[src/rtl/rrb_pkg.sv]
// rrb_pkg: shared types and sizing helpers for the parametrised round-robin arbiter
package rrb_pkg;

    typedef enum logic {IDLE, GRANT} state_t;

    localparam int MAX_N     = 32;
    localparam int IDX_MAX_W = 5;

    function automatic int idx_width(input int n);
        return (n > 1) ? $clog2(n) : 1;
    endfunction

    function automatic int cnt_width(input int m);
        return (m > 0) ? $clog2(m + 1) : 1;
    endfunction

    function automatic logic [IDX_MAX_W-1:0] onehot_to_idx(input logic [MAX_N-1:0] oh);
        logic [IDX_MAX_W-1:0] idx;
        idx = '0;
        for (int i = 0; i < MAX_N; i++)
            if (oh[i]) idx = idx | IDX_MAX_W'(i);
        return idx;
    endfunction

endpackage

[src/rtl/rrb_pick.sv]
// rrb_pick: rotating priority pick, first set request after the pointer wins
module rrb_pick
    import rrb_pkg::*;
#(
    parameter int N     = 4,
    parameter int IDX_W = idx_width(N)
) (
    input  logic [N-1:0]     req,
    input  logic [IDX_W-1:0] ptr,
    output logic [N-1:0]     pick,
    output logic             any
);

    logic [2*N-1:0] masked;

    // lower copy is cleared up to the pointer so the search starts at ptr+1 and wraps into the upper copy
    always_comb begin
        masked = {req, req};
        for (int i = 0; i < N; i++)
            if (i <= int'(ptr)) masked[i] = 1'b0;
        pick = '0;
        for (int i = 2*N-1; i >= 0; i--)
            if (masked[i]) begin
                pick = '0;
                pick[i % N] = 1'b1;
            end
    end

    assign any = |req;

endmodule

[src/rtl/rrb_param.sv]
// rrb_param: round-robin arbiter holding each grant until done, request drop or hold limit
module rrb_param
    import rrb_pkg::*;
#(
    parameter int N        = 4,
    parameter int MAX_HOLD = 16,
    parameter int GAP      = 1,
    parameter int IDX_W    = idx_width(N)
) (
    input  logic             clk_i,
    input  logic             rst_ni,
    input  logic [N-1:0]     req_i,
    input  logic             done_i,
    output logic [N-1:0]     grant_o,
    output logic             grant_valid_o,
    output logic [IDX_W-1:0] grant_idx_o,
    output logic             timeout_o
);

    localparam int CW = cnt_width(MAX_HOLD);
    localparam logic [CW-1:0] HOLD_MAX = CW'(MAX_HOLD);

    state_t           state;
    logic [IDX_W-1:0] ptr;
    logic [CW-1:0]    cnt;
    logic [N-1:0]     pick;
    logic             any;
    logic [MAX_N-1:0] pick_ext;
    logic [IDX_W-1:0] pick_idx;
    logic             rel_done;
    logic             rel_drop;
    logic             rel_hold;
    logic             rel;
    logic             take;

    rrb_pick #(.N(N), .IDX_W(IDX_W)) u_pick (
        .req  (req_i),
        .ptr  (ptr),
        .pick (pick),
        .any  (any)
    );

    // encode the pick and decide whether the current grant ends and whether a new one starts
    always_comb begin
        pick_ext = '0;
        pick_ext[N-1:0] = pick;
        pick_idx = IDX_W'(onehot_to_idx(pick_ext));
        rel_done = done_i;
        rel_drop = !req_i[grant_idx_o];
        rel_hold = (MAX_HOLD != 0) && (cnt == HOLD_MAX);
        rel = (state == GRANT) && (rel_done || rel_drop || rel_hold);
        take = any && ((state == IDLE) || (rel && GAP == 0));
    end

    // arbiter FSM with pointer, hold counter and registered outputs
    always_ff @(posedge clk_i or negedge rst_ni) begin
        if (!rst_ni) begin
            state         <= IDLE;
            ptr           <= IDX_W'(N - 1);
            cnt           <= '0;
            grant_o       <= '0;
            grant_valid_o <= 1'b0;
            grant_idx_o   <= '0;
            timeout_o     <= 1'b0;
        end else begin
            timeout_o <= rel && rel_hold && !rel_done && !rel_drop;
            if (take) begin
                state         <= GRANT;
                grant_o       <= pick;
                grant_valid_o <= 1'b1;
                grant_idx_o   <= pick_idx;
                ptr           <= pick_idx;
                cnt           <= CW'(1);
            end else if (rel) begin
                state         <= IDLE;
                grant_o       <= '0;
                grant_valid_o <= 1'b0;
            end else if (state == GRANT && MAX_HOLD != 0) begin
                cnt <= cnt + 1'b1;
            end
        end
    end

endmodule
[config.mk]
export PLATFORM = ihp-sg13g2
export DESIGN_NAME = rrb_param
export DESIGN_NICKNAME = d
export VERILOG_FILES = /design/src/rtl/rrb_pkg.sv /design/src/rtl/rrb_pick.sv /design/src/rtl/rrb_param.sv
export SDC_FILE = /design/constraint.sdc
export NUM_CORES = 1
export LEC_CHECK = 0
export BUFFER_PORTS_ARGS = -buffer_cell sg13g2_buf_2
export CELL_PAD_IN_SITES_DETAIL_PLACEMENT = 0
export CELL_PAD_IN_SITES_GLOBAL_PLACEMENT = 1
export CORE_AREA = 22 22 85 88
export CTS_CLUSTER_SIZE = 5
export DETAILED_ROUTE_END_ITERATION = 16
export DIE_AREA = 0 0 107 110
export GPL_TIMING_DRIVEN = 0
export PLACE_DENSITY_LB_ADDON = 0.08
export RECOVER_POWER = 50
export SLEW_MARGIN = 20
export SYNTH_ARGS = -nofsm -noshare
export SYNTH_HDL_FRONTEND = slang
export SYNTH_SLANG_ARGS = --single-unit
export TNS_END_PERCENT = 20
[constraint.sdc]
create_clock -name clk_i -period 1.2 [get_ports clk_i]
set_input_delay 0.06 -clock clk_i [delete_from_list [all_inputs] [get_ports clk_i]]
set_output_delay 0.06 -clock clk_i [all_outputs]
set_load 0.01 [all_outputs]
==> metrics.yaml, run 1 <==
metal2_usage_pct: 9.763
drtIter0Drc: 45
layout.cells.non_filler: 115
via_count: 694
power.switching_mw: 0.5217
cts-htree-levels: 2
min_period_ns: 1.129
synth.area.top_cells: "dfrbpq_1 51%, a21o_1 6.1%, nand4_1 6.0%"
ir_drop_mv: 7.173
synth_top_area_share_pct: 50.56
finalSetupTns_ns: 0
syn-num-nets: 94
fmax_ghz: 0.8855
yosys_warnings: 1
core_area_um2: 4041
p_clk_share_pct: 11.1
antenna_cells: 0
final_cell_area_um2: 1689
synth_cell_types: 21
top_usage_layer: "Metal2"
synthCells: 87
rsz0062_at_grt: "true"
post-route-period-util_pct: 94.11
syn_area_um2: 1453
most-common-layout-cells: "14 x buf_1, 14 x dfrbpq_1, 13 x buf_2"
drcViolationCount: 0
synth_top_cell_by_area: "dfrbpq_1"
wire_per_inst_um: 25.23
ys_seq_elements: 15
track_usage_pct: 3.819
setup_viol: 0
nWellTaps: 0
crit_type: "reg2reg"
drv_fanout: 0
antenna_found_initial: 0
powerDensity_nw_per_um2: 1073
routed_via_density: 6.035
post-place-ws_ns: 0.04304
power_frac_seq_pct: 58.4
wl_um: 2902
port_buffers: 14
grt-ovfl-total: 0
grt_pass1_wl_um: 4658
power_frac_comb_pct: 30.5
dp_cells: 104
drive_gt1_share_pct: 13.04
clock_skew_ns: 0.007805
p_int_mw: 1.290
power.leakage_nw: 150.9
final-hold-violation-count: 0
cp.arrival_ns: 1.20
holdWs_ns: 0.08327
ys_seq_area_share_pct: 50.56
place_hpwl_um: 2116
critical_path.max_fanout: 4
dr.pass1.iters: 4
required_ns: 1.27
finalPower_mw: 1.812
finalNetCount: 123
ant_nets: 0
die_h_um: 110
grt_max_degree: 9
hold_path_class: "in2reg"
grtUsagemetal4_pct: 0
cts-root-buf: "buf_2"
maxSlewViolCount: 0
dieArea_um2: 11770
clk_latency_ns: 0.19
drv_cap: 0
place_congestion: 0.4883
boundaryPins: 15
cts_tree: "built"
cts_made_buffers: 5
tightest_slew_ns: 0.3713
dpl_cell_area_um2: 1602
start_util_pct: 35.97
clk_path_buf_depth: 2
final_core_util_pct: 41.81
end_kind: "register"
syn_avg_cell_area_um2: 16.70
die_x_um: 107
synthToLayoutAreaGrowth_pct: 16.23
p_sw_share_pct: 28.79
grt_pass1_vias: 731
rows: 17
grt_use_metal3_pct: 5.924
outcome: "completed"
clk_pin_slew_ns: 0.05
slew_headroom_pct: 85.19
critPathLaunchType: "register"
setup_ws_ns: 0.07068
numClockSinks: 15
[worst max-delay path: stages, from the launching register on]
cell and delay (ns):
dfrbpq_2 0.20, mux4_1 0.24, and4_1 0.18, buf_8 0.08
buf_1 0.10, a21oi_1 0.08, mux2_1 0.13
[registers in the layout, summed over array words and instances (netlist names)]
register,cells
ptr,2
grant_idx_o,2
timeout_o,1
grant_o,4
state,1
cnt,5
[power by group through the flow]
stage | combinational [mW] | clock, mW | sequential (mW)
floorplan | 0.344 | 0 | 1.05
global placement | 0.541 | 0 | 1.07
detailed placement | 0.554 | 0 | 1.07
CTS | 0.559 | 0.211 | 1.06
global route | 0.628 | 0.232 | 1.08
finish | 0.553 | 0.200 | 1.06
[cell type report]
class / instances / area [um2]
fillers: 268 / 2351
clock inverters: 1 / 5.443
flip-flops and latches: 15 / 736.6
repair buffers: 22 / 183.3
inverters: 9 / 48.99
clock buffers: 5 / 45.36
plain buffers: 2 / 30.84
multi-input cells: 61 / 638.7
[worst paths after layout]
kind                                                 start  depth (start not counted)  slack [ns]                    endpoint
worst max-delay path            grant_idx_o[1]$_DFFE_PN0P_                          6        0.07          cnt[2]$_DFFE_PN0P_
worst min-delay path                              req_i[0]                          3        0.08      grant_o[0]$_DFFE_PN0P_
worst max register to register  grant_idx_o[1]$_DFFE_PN0P_                          6        0.07          cnt[2]$_DFFE_PN0P_
worst min register to register      grant_o[0]$_DFFE_PN0P_                          2        0.30      grant_o[0]$_DFFE_PN0P_
max in group asynchronous                           rst_ni                          3        0.61  grant_idx_o[1]$_DFFE_PN0P_
min in group asynchronous                           rst_ni                          2        0.29           state$_DFFE_PN0P_
[cells by family after synthesis]
family          count (synthesis)  share of synthesized area (%)
flops                          15                          50.56
simple gates                   35                          21.85
compound gates                 22                          15.73
buf+inv                        11                          5.493
mux                             4                          6.367
[cells in the mapped netlist]
cell type   n
nor3_1      1
a21o_1      7
nand2_1     5
buf_8       1
mux4_1      1
and4_1      1
dfrbpq_1   15
or2_1       3
inv_1       9
mux2_1      3
and3_1      1
nand2b_1    2
o21ai_1     7
nand4_1     8
buf_1       1
a21oi_1     6
nor2_1      8
nor2b_1     3
nand3_1     2
a22oi_1     2
and2_1      1
[layer usage]
layer	wire length, um	up-vias	part of all wire [%]
Metal2	1650	319	57
Metal5	0	-	0
Metal1	-	375	-
Metal4	0	0	0
Metal3	1252	0	43
[what timing repair did]
item	CTS	global route
gates resized for setup	0	1
hold endpoints to repair	1	0
setup buffers	0	4
hold buffers	1	0
endpoints found under the setup margin	0	1
(Power assumes the default switching activity.)
==> run 2: changes to the inputs <==
--- a/config.mk
+++ b/config.mk
@@ -13,7 +13,7 @@
 export DETAILED_ROUTE_END_ITERATION = 16
 export DIE_AREA = 0 0 107 110
 export GPL_TIMING_DRIVEN = 0
-export PLACE_DENSITY_LB_ADDON = 0.08
+export PLACE_DENSITY = 0.66
 export RECOVER_POWER = 50
 export SLEW_MARGIN = 20
 export SYNTH_ARGS = -nofsm -noshare
==> metrics.yaml, run 2 (synthesis gave the netlist of run 1 again) <==
cts_made_buffers: 5  # unchanged
antenna_cells: 0  # unchanged
r2r_cells: 5  # was 6
fmax_ghz: 0.8595  # was 0.8855 GHz
drv_fanout: 0  # unchanged
port_buffers: 14  # unchanged
dr.pass1.iters: 4  # unchanged
dieArea_um2: 11770  # unchanged
slew_headroom_pct: 85.72  # was 85.19%
maxSlewViolCount: 0  # unchanged
die_x_um: 107  # unchanged
largest_reg_flops: 5  # unchanged
p_clk_share_pct: 10.6  # was 11.1%
r2r_end: "cnt[4]$_DFFE_PN0P_"  # was cnt[2]$_DFFE_PN0P_
drcViolationCount: 0  # unchanged
cts_tree: "built"  # unchanged
p_sw_share_pct: 27.98  # was 28.79%
reg2reg_from: "grant_idx_o[1]$_DFFE_PN0P_"  # unchanged
rows: 17  # unchanged
most-common-layout-cells: "15 x dfrbpq_1, 14 x buf_2, 10 x inv_1, 10 x buf_1"  # was 14 x buf_1, 14 x dfrbpq_1, 13 x buf_2
drv_cap: 0  # unchanged
die_h_um: 110  # unchanged
reg2reg_setup_slack_ns: 0.04  # was 0.07 ns
routed_via_density: 6.000  # was 6.035
clk_latency_ns: 0.18  # was 0.19 ns
final_common_cell: "dfrbpq_1"
nWellTaps: 0  # unchanged
tightest_slew_ns: 0.3580  # was 0.3713 ns
end_kind: "register"  # unchanged
setup_viol: 0  # unchanged
power_frac_comb_pct: 30.1  # was 30.5%
grt_pass1_vias: 749  # was 731
ant_nets: 0  # unchanged
cts-root-buf: "buf_2"  # unchanged
reg.largest.list: "cnt (5), grant_o (4)"  # unchanged
final-hold-violation-count: 0  # unchanged
clock_skew_ns: 0.005905  # was 0.007805 ns
track_usage_pct: 3.594  # was 3.819%
critPathLaunchType: "register"  # unchanged
outcome: "completed"  # unchanged
place_hpwl_um: 2078  # was 2116 um
drtIter0Drc: 28  # was 45
cp.arrival_ns: 1.22  # was 1.20 ns
setup_ws_ns: 0.03660  # was 0.07068 ns
powerDensity_nw_per_um2: 1067  # was 1073 nW/um2
grt_max_degree: 9  # unchanged
power.leakage_nw: 154.5  # was 150.9 nW
p_int_mw: 1.281  # was 1.290 mW
grt_pass1_wl_um: 4428  # was 4658 um
wl_um: 2636  # was 2902 um
wire_per_inst_um: 23.54  # was 25.23 um
hold_path_class: "in2reg"  # unchanged
place_congestion: 0.4921  # was 0.4883
critical_path.max_fanout: 7  # was 4
boundaryPins: 15  # unchanged
worst_hold_startpoint: "req_i[0]"  # unchanged
min_to: "grant_o[0]$_DFFE_PN0P_"  # unchanged
grt-ovfl-total: 0  # unchanged
power.switching_mw: 0.4978  # was 0.5217 mW
post-route-period-util_pct: 96.95  # was 94.11%
start_util_pct: 35.97  # unchanged
power_frac_seq_pct: 59.2  # was 58.4%
via_count: 672  # was 694
min_period_ns: 1.163  # was 1.129 ns
cts-htree-levels: 2  # unchanged
drive_gt1_share_pct: 13.39  # was 13.04%
synthToLayoutAreaGrowth_pct: 14.73  # was 16.23%
clk_path_buf_depth: 2  # unchanged
antenna_found_initial: 0  # unchanged
ir_drop_mv: 5.804  # was 7.173 mV
min_path_cells: 3  # unchanged
post-place-ws_ns: 0.02593  # was 0.04304 ns
finalNetCount: 120  # was 123
required_ns: 1.26  # was 1.27 ns
regMostFlops: "cnt"  # unchanged
holdWs_ns: 0.08190  # was 0.08327 ns
clk_pin_slew_ns: 0.05  # about the same
numClockSinks: 15  # unchanged
crit_type: "reg2reg"  # unchanged
core_area_um2: 4041  # unchanged
-- run 2: cell count changes in the layout (fill, tap and decap cells not counted), sizes merged --
cell | before | now
buf | 28 | 25
-- run 2: metal layers --
| layer | GRT usage [%] | wire length [um] | vias up |
|---|---|---|---|
| Metal1 | - | - | 371 |
| Metal2 | 9.355 | 1568 | 294 |
| Metal3 | 5.414 | 1025 | 7 |
| Metal4 | 0.04085 | 43 | 0 |
| Metal5 | 0 | 0 | - |
-- run 2: power by group through the flow --
stage               clock network (mW)  logic, mW  registers [mW]
global route                     0.220      0.611            1.07
global placement                     0      0.535            1.06
CTS                              0.196      0.549            1.06
detailed placement                   0      0.544            1.07
finish                           0.189      0.536            1.05
floorplan                            0      0.344            1.05
-- run 2: worst max-delay path by stage --
| stage | from | endpoint | slack [ns] | depth (start not counted) |
|---|---|---|---|---|
| 6_report | grant_idx_o[1]$_DFFE_PN0P_ | cnt[4]$_DFFE_PN0P_ | 0.04 | 5 |
| 3_3_place_gp | grant_idx_o[1]$_DFFE_PN0P_ | cnt[4]$_DFFE_PN0P_ | 0.06 | 5 |
| 3_5_place_dp | grant_idx_o[1]$_DFFE_PN0P_ | cnt[4]$_DFFE_PN0P_ | 0.03 | 5 |
| 2_1_floorplan | grant_idx_o[1]$_DFFE_PN0P_ | cnt[4]$_DFFE_PN0P_ | 0.11 | 5 |
| 4_1_cts | grant_idx_o[1]$_DFFE_PN0P_ | cnt[4]$_DFFE_PN0P_ | 0.01 | 5 |
| 5_1_grt | grant_idx_o[1]$_DFFE_PN0P_ | cnt[4]$_DFFE_PN0P_ | -0.0004 | 5 |
-- run 2: what timing repair did --
action,CTS,global route
hold buffers,1,0
hold endpoints to repair,1,0
endpoints found under the setup margin,0,1
setup buffers,0,1
gates resized for setup,0,0
-- run 2: cell type report --
type | count | area, um2
clock inverters | 1 | 5.443
clock buffers | 5 | 45.36
inverters | 9 | 48.99
plain buffers | 2 | 30.84
repair buffers | 19 | 163.3
multi-input cells | 61 | 638.7
flip-flops and latches | 15 | 734.8
fillers | 259 | 2373
-- run 2: stage by stage --
| stage | total power, mW | std cells | utilization (%) | area, um2 | TNS, ns |
|---|---|---|---|---|---|
| after floorplan | 1.397 | 87 | - | 1453 | 0 |
| after global placement | 1.594 | 101 | 39.11 | 1580 | 0 |
| after detailed placement | 1.609 | 104 | 39.65 | 1602 | 0 |
| after CTS | 1.801 | 111 | 41.31 | 1669 | 0 |
| after global routing | 1.903 | 112 | 41.27 | 1667 | -0.0003776 |
| final | 1.779 | 112 | 41.27 | 1667 | 0 |
-- run 2: worst max-delay path, stage by stage (launching register included) --
cell and delay [ns]:
dfrbpq_1 0.21, mux4_1 0.24, and4_1 0.20, buf_8 0.09, nand4_1 0.15, mux2_1 0.16
==> run 3: changes to the inputs <==
--- a/config.mk
+++ b/config.mk
@@ -8,10 +8,10 @@
 export BUFFER_PORTS_ARGS = -buffer_cell sg13g2_buf_2
 export CELL_PAD_IN_SITES_DETAIL_PLACEMENT = 0
 export CELL_PAD_IN_SITES_GLOBAL_PLACEMENT = 1
-export CORE_AREA = 22 22 85 88
+export CORE_AREA = 30 30 93 96
 export CTS_CLUSTER_SIZE = 5
 export DETAILED_ROUTE_END_ITERATION = 16
-export DIE_AREA = 0 0 107 110
+export DIE_AREA = 0 0 123 126
 export GPL_TIMING_DRIVEN = 0
 export PLACE_DENSITY = 0.66
 export RECOVER_POWER = 50
==> metrics.yaml, run 3 (synthesis gave the netlist of run 1 again) <==
grt-ovfl-total: 0  # unchanged
crit_type: "reg2reg"  # unchanged
most-common-layout-cells: "14 x dfrbpq_1, 13 x buf_2, 11 x buf_1"  # was 15 x dfrbpq_1, 14 x buf_2, 10 x inv_1, 10 x buf_1
fmax_ghz: 0.8673  # was 0.8595 GHz
powerDensity_nw_per_um2: 1074  # was 1067 nW/um2
layout.cells.non_filler: 112  # unchanged
place_hpwl_um: 2205  # was 2078 um
grt_pass1_vias: 700  # was 749
dr_wl_metal4_um: 39  # was 43 um
cp.arrival_ns: 1.22  # about the same
wl_metal3_um: 1209  # was 1025 um
regMostFlops: "cnt"  # unchanged
tightest_slew_ns: 0.3445  # was 0.3580 ns
critPathLaunchType: "register"  # unchanged
hold_path_class: "in2reg"  # unchanged
setup_viol: 0  # unchanged
post-place-ws_ns: 0.03892  # was 0.02593 ns
cts_tree: "built"  # unchanged
min_period_ns: 1.153  # was 1.163 ns
clk_pin_slew_ns: 0.05  # about the same
cp.buffers_inverters: 1  # unchanged
routed_via_density: 6.170  # was 6.000
clock_skew_ns: 0.003537  # was 0.005905 ns
dieArea_um2: 15500  # was 11,770 um2
core_area_um2: 4010  # was 4041 um2
grt_max_degree: 9  # unchanged
drtIter0Drc: 31  # was 28
cts-htree-levels: 2  # unchanged
drcViolationCount: 0  # unchanged
maxSlewViolCount: 0  # unchanged
final_core_util_pct: 41.58  # was 41.27%
dp_cells: 104  # unchanged
outcome: "completed"  # unchanged
rows: 17  # unchanged
start_util_pct: 36.24  # was 35.97%
wl_metal2_um: 1555  # was 1568 um
end_kind: "register"  # unchanged
cp_cell_sequence: "mux4_1 > and4_1 > buf_8 > nand4_1 > mux2_1"  # unchanged
place_congestion: 0.4988  # was 0.4921
wl_um: 2805  # was 2636 um
post-route-period-util_pct: 96.09  # was 96.95%
nWellTaps: 0  # unchanged
ir_drop_mv: 8.185  # was 5.804 mV
required_ns: 1.26  # about the same
synthToLayoutAreaGrowth_pct: 14.73  # unchanged
largest_reg_flops: 5  # unchanged
finalNetCount: 120  # unchanged
rsz0062_at_grt: "false"
antenna_found_initial: 0  # unchanged
drive_gt1_share_pct: 13.39  # unchanged
clk_path_buf_depth: 2  # unchanged
drv_cap: 0  # unchanged
clk_latency_ns: 0.18  # about the same
port_buffers: 14  # unchanged
antenna_cells: 0  # unchanged
final-hold-violation-count: 0  # unchanged
track_usage_pct: 2.622  # was 3.594%
die_h_um: 126  # was 110 um
setup_ws_ns: 0.04693  # was 0.03660 ns
via_count: 691  # was 672
reg2reg_setup_slack_ns: 0.05  # was 0.04 ns
ant_nets: 0  # unchanged
cts_made_buffers: 5  # unchanged
finalSetupTns_ns: 0  # unchanged
crit_slowest_cell: "mux4_1"  # unchanged
highest_layer: "Metal4"  # unchanged
critical_path.max_fanout: 7  # unchanged
dr.pass1.iters: 4  # unchanged
wire_per_inst_um: 25.04  # was 23.54 um
grt_pass1_wl_um: 4384  # was 4428 um
boundaryPins: 15  # unchanged
reg.largest.list: "cnt (5), grant_o (4)"  # unchanged
cp_top_family: "multiplexers"  # unchanged
final_common_cell: "dfrbpq_1"  # unchanged
slowest_delay_ns: 0.24  # about the same
drv_fanout: 0  # unchanged
slew_headroom_pct: 86.26  # was 85.72%
power.leakage_nw: 149.4  # was 154.5 nW
die_x_um: 123  # was 107 um
numClockSinks: 15  # unchanged
cts-root-buf: "buf_2"  # unchanged
run 3: cell types whose count changed in the layout (fill, tap and decap cells not counted):
cell      previous run  this run
buf_1               10        11
dfrbpq_1            15        14
buf_2               14        13
dfrbpq_2             0         1
run 3: where the power goes:
part / internal [mW] / total, mW / switching (mW)
combinational: 0.261 / 0.538 / 0.277
sequential: 0.935 / 1.06 / 0.122
clock: 0.0847 / 0.196 / 0.112
run 3: per-stage QoR:
stage | power [mW] | hold WS (ns) | area [um2]
CTS | 1.818 | 0.08137 | 1669
floorplan | 1.397 | 0.1187 | 1453
global placement | 1.606 | 0.1892 | 1580
finish | 1.791 | 0.08108 | 1667
global route | 1.904 | 0.09855 | 1667
detailed placement | 1.622 | 0.1970 | 1602
run 3: path summary, 6_finish.rpt:
check                                           startpoint  depth (start not counted)                endpoint
worst min register to register      grant_o[0]$_DFFE_PN0P_                          2  grant_o[0]$_DFFE_PN0P_
worst max register to register  grant_idx_o[1]$_DFFE_PN0P_                          5      cnt[4]$_DFFE_PN0P_
worst max-delay path            grant_idx_o[1]$_DFFE_PN0P_                          5      cnt[4]$_DFFE_PN0P_
min in group asynchronous                           rst_ni                          2  grant_o[2]$_DFFE_PN0P_
max in group asynchronous                           rst_ni                          3      cnt[3]$_DFFE_PN0P_
worst min-delay path                              req_i[0]                          3  grant_o[0]$_DFFE_PN0P_
run 3: repair_timing:
action	4_1_cts	5_1_grt
setup buffers	0	1
hold endpoints to repair	1	0
endpoints found under the setup margin	0	1
resized for setup	0	1
hold buffers	1	0
run 3: layout make-up:
cell class	instances	area, um2
clock inverter	1	5.443
clock buffer	5	45.36
buffer	2	30.84
inverter	9	48.99
multi-input combinational	61	638.7
sequential	15	736.6
fill	269	2342
timing repair buffer	19	161.5
run 3: worst min-delay path, cell delays in order:
cell and delay, ns:
buf_2 0.08, nand4_1 0.05, nand2_1 0.05
run 3: routing by layer:
metal   vias to the layer above  global-route usage, %
Metal1                      370                      -
Metal2                      307                  6.722
Metal3                       14                  4.097
Metal4                        0                      0
Metal5                        -                      0
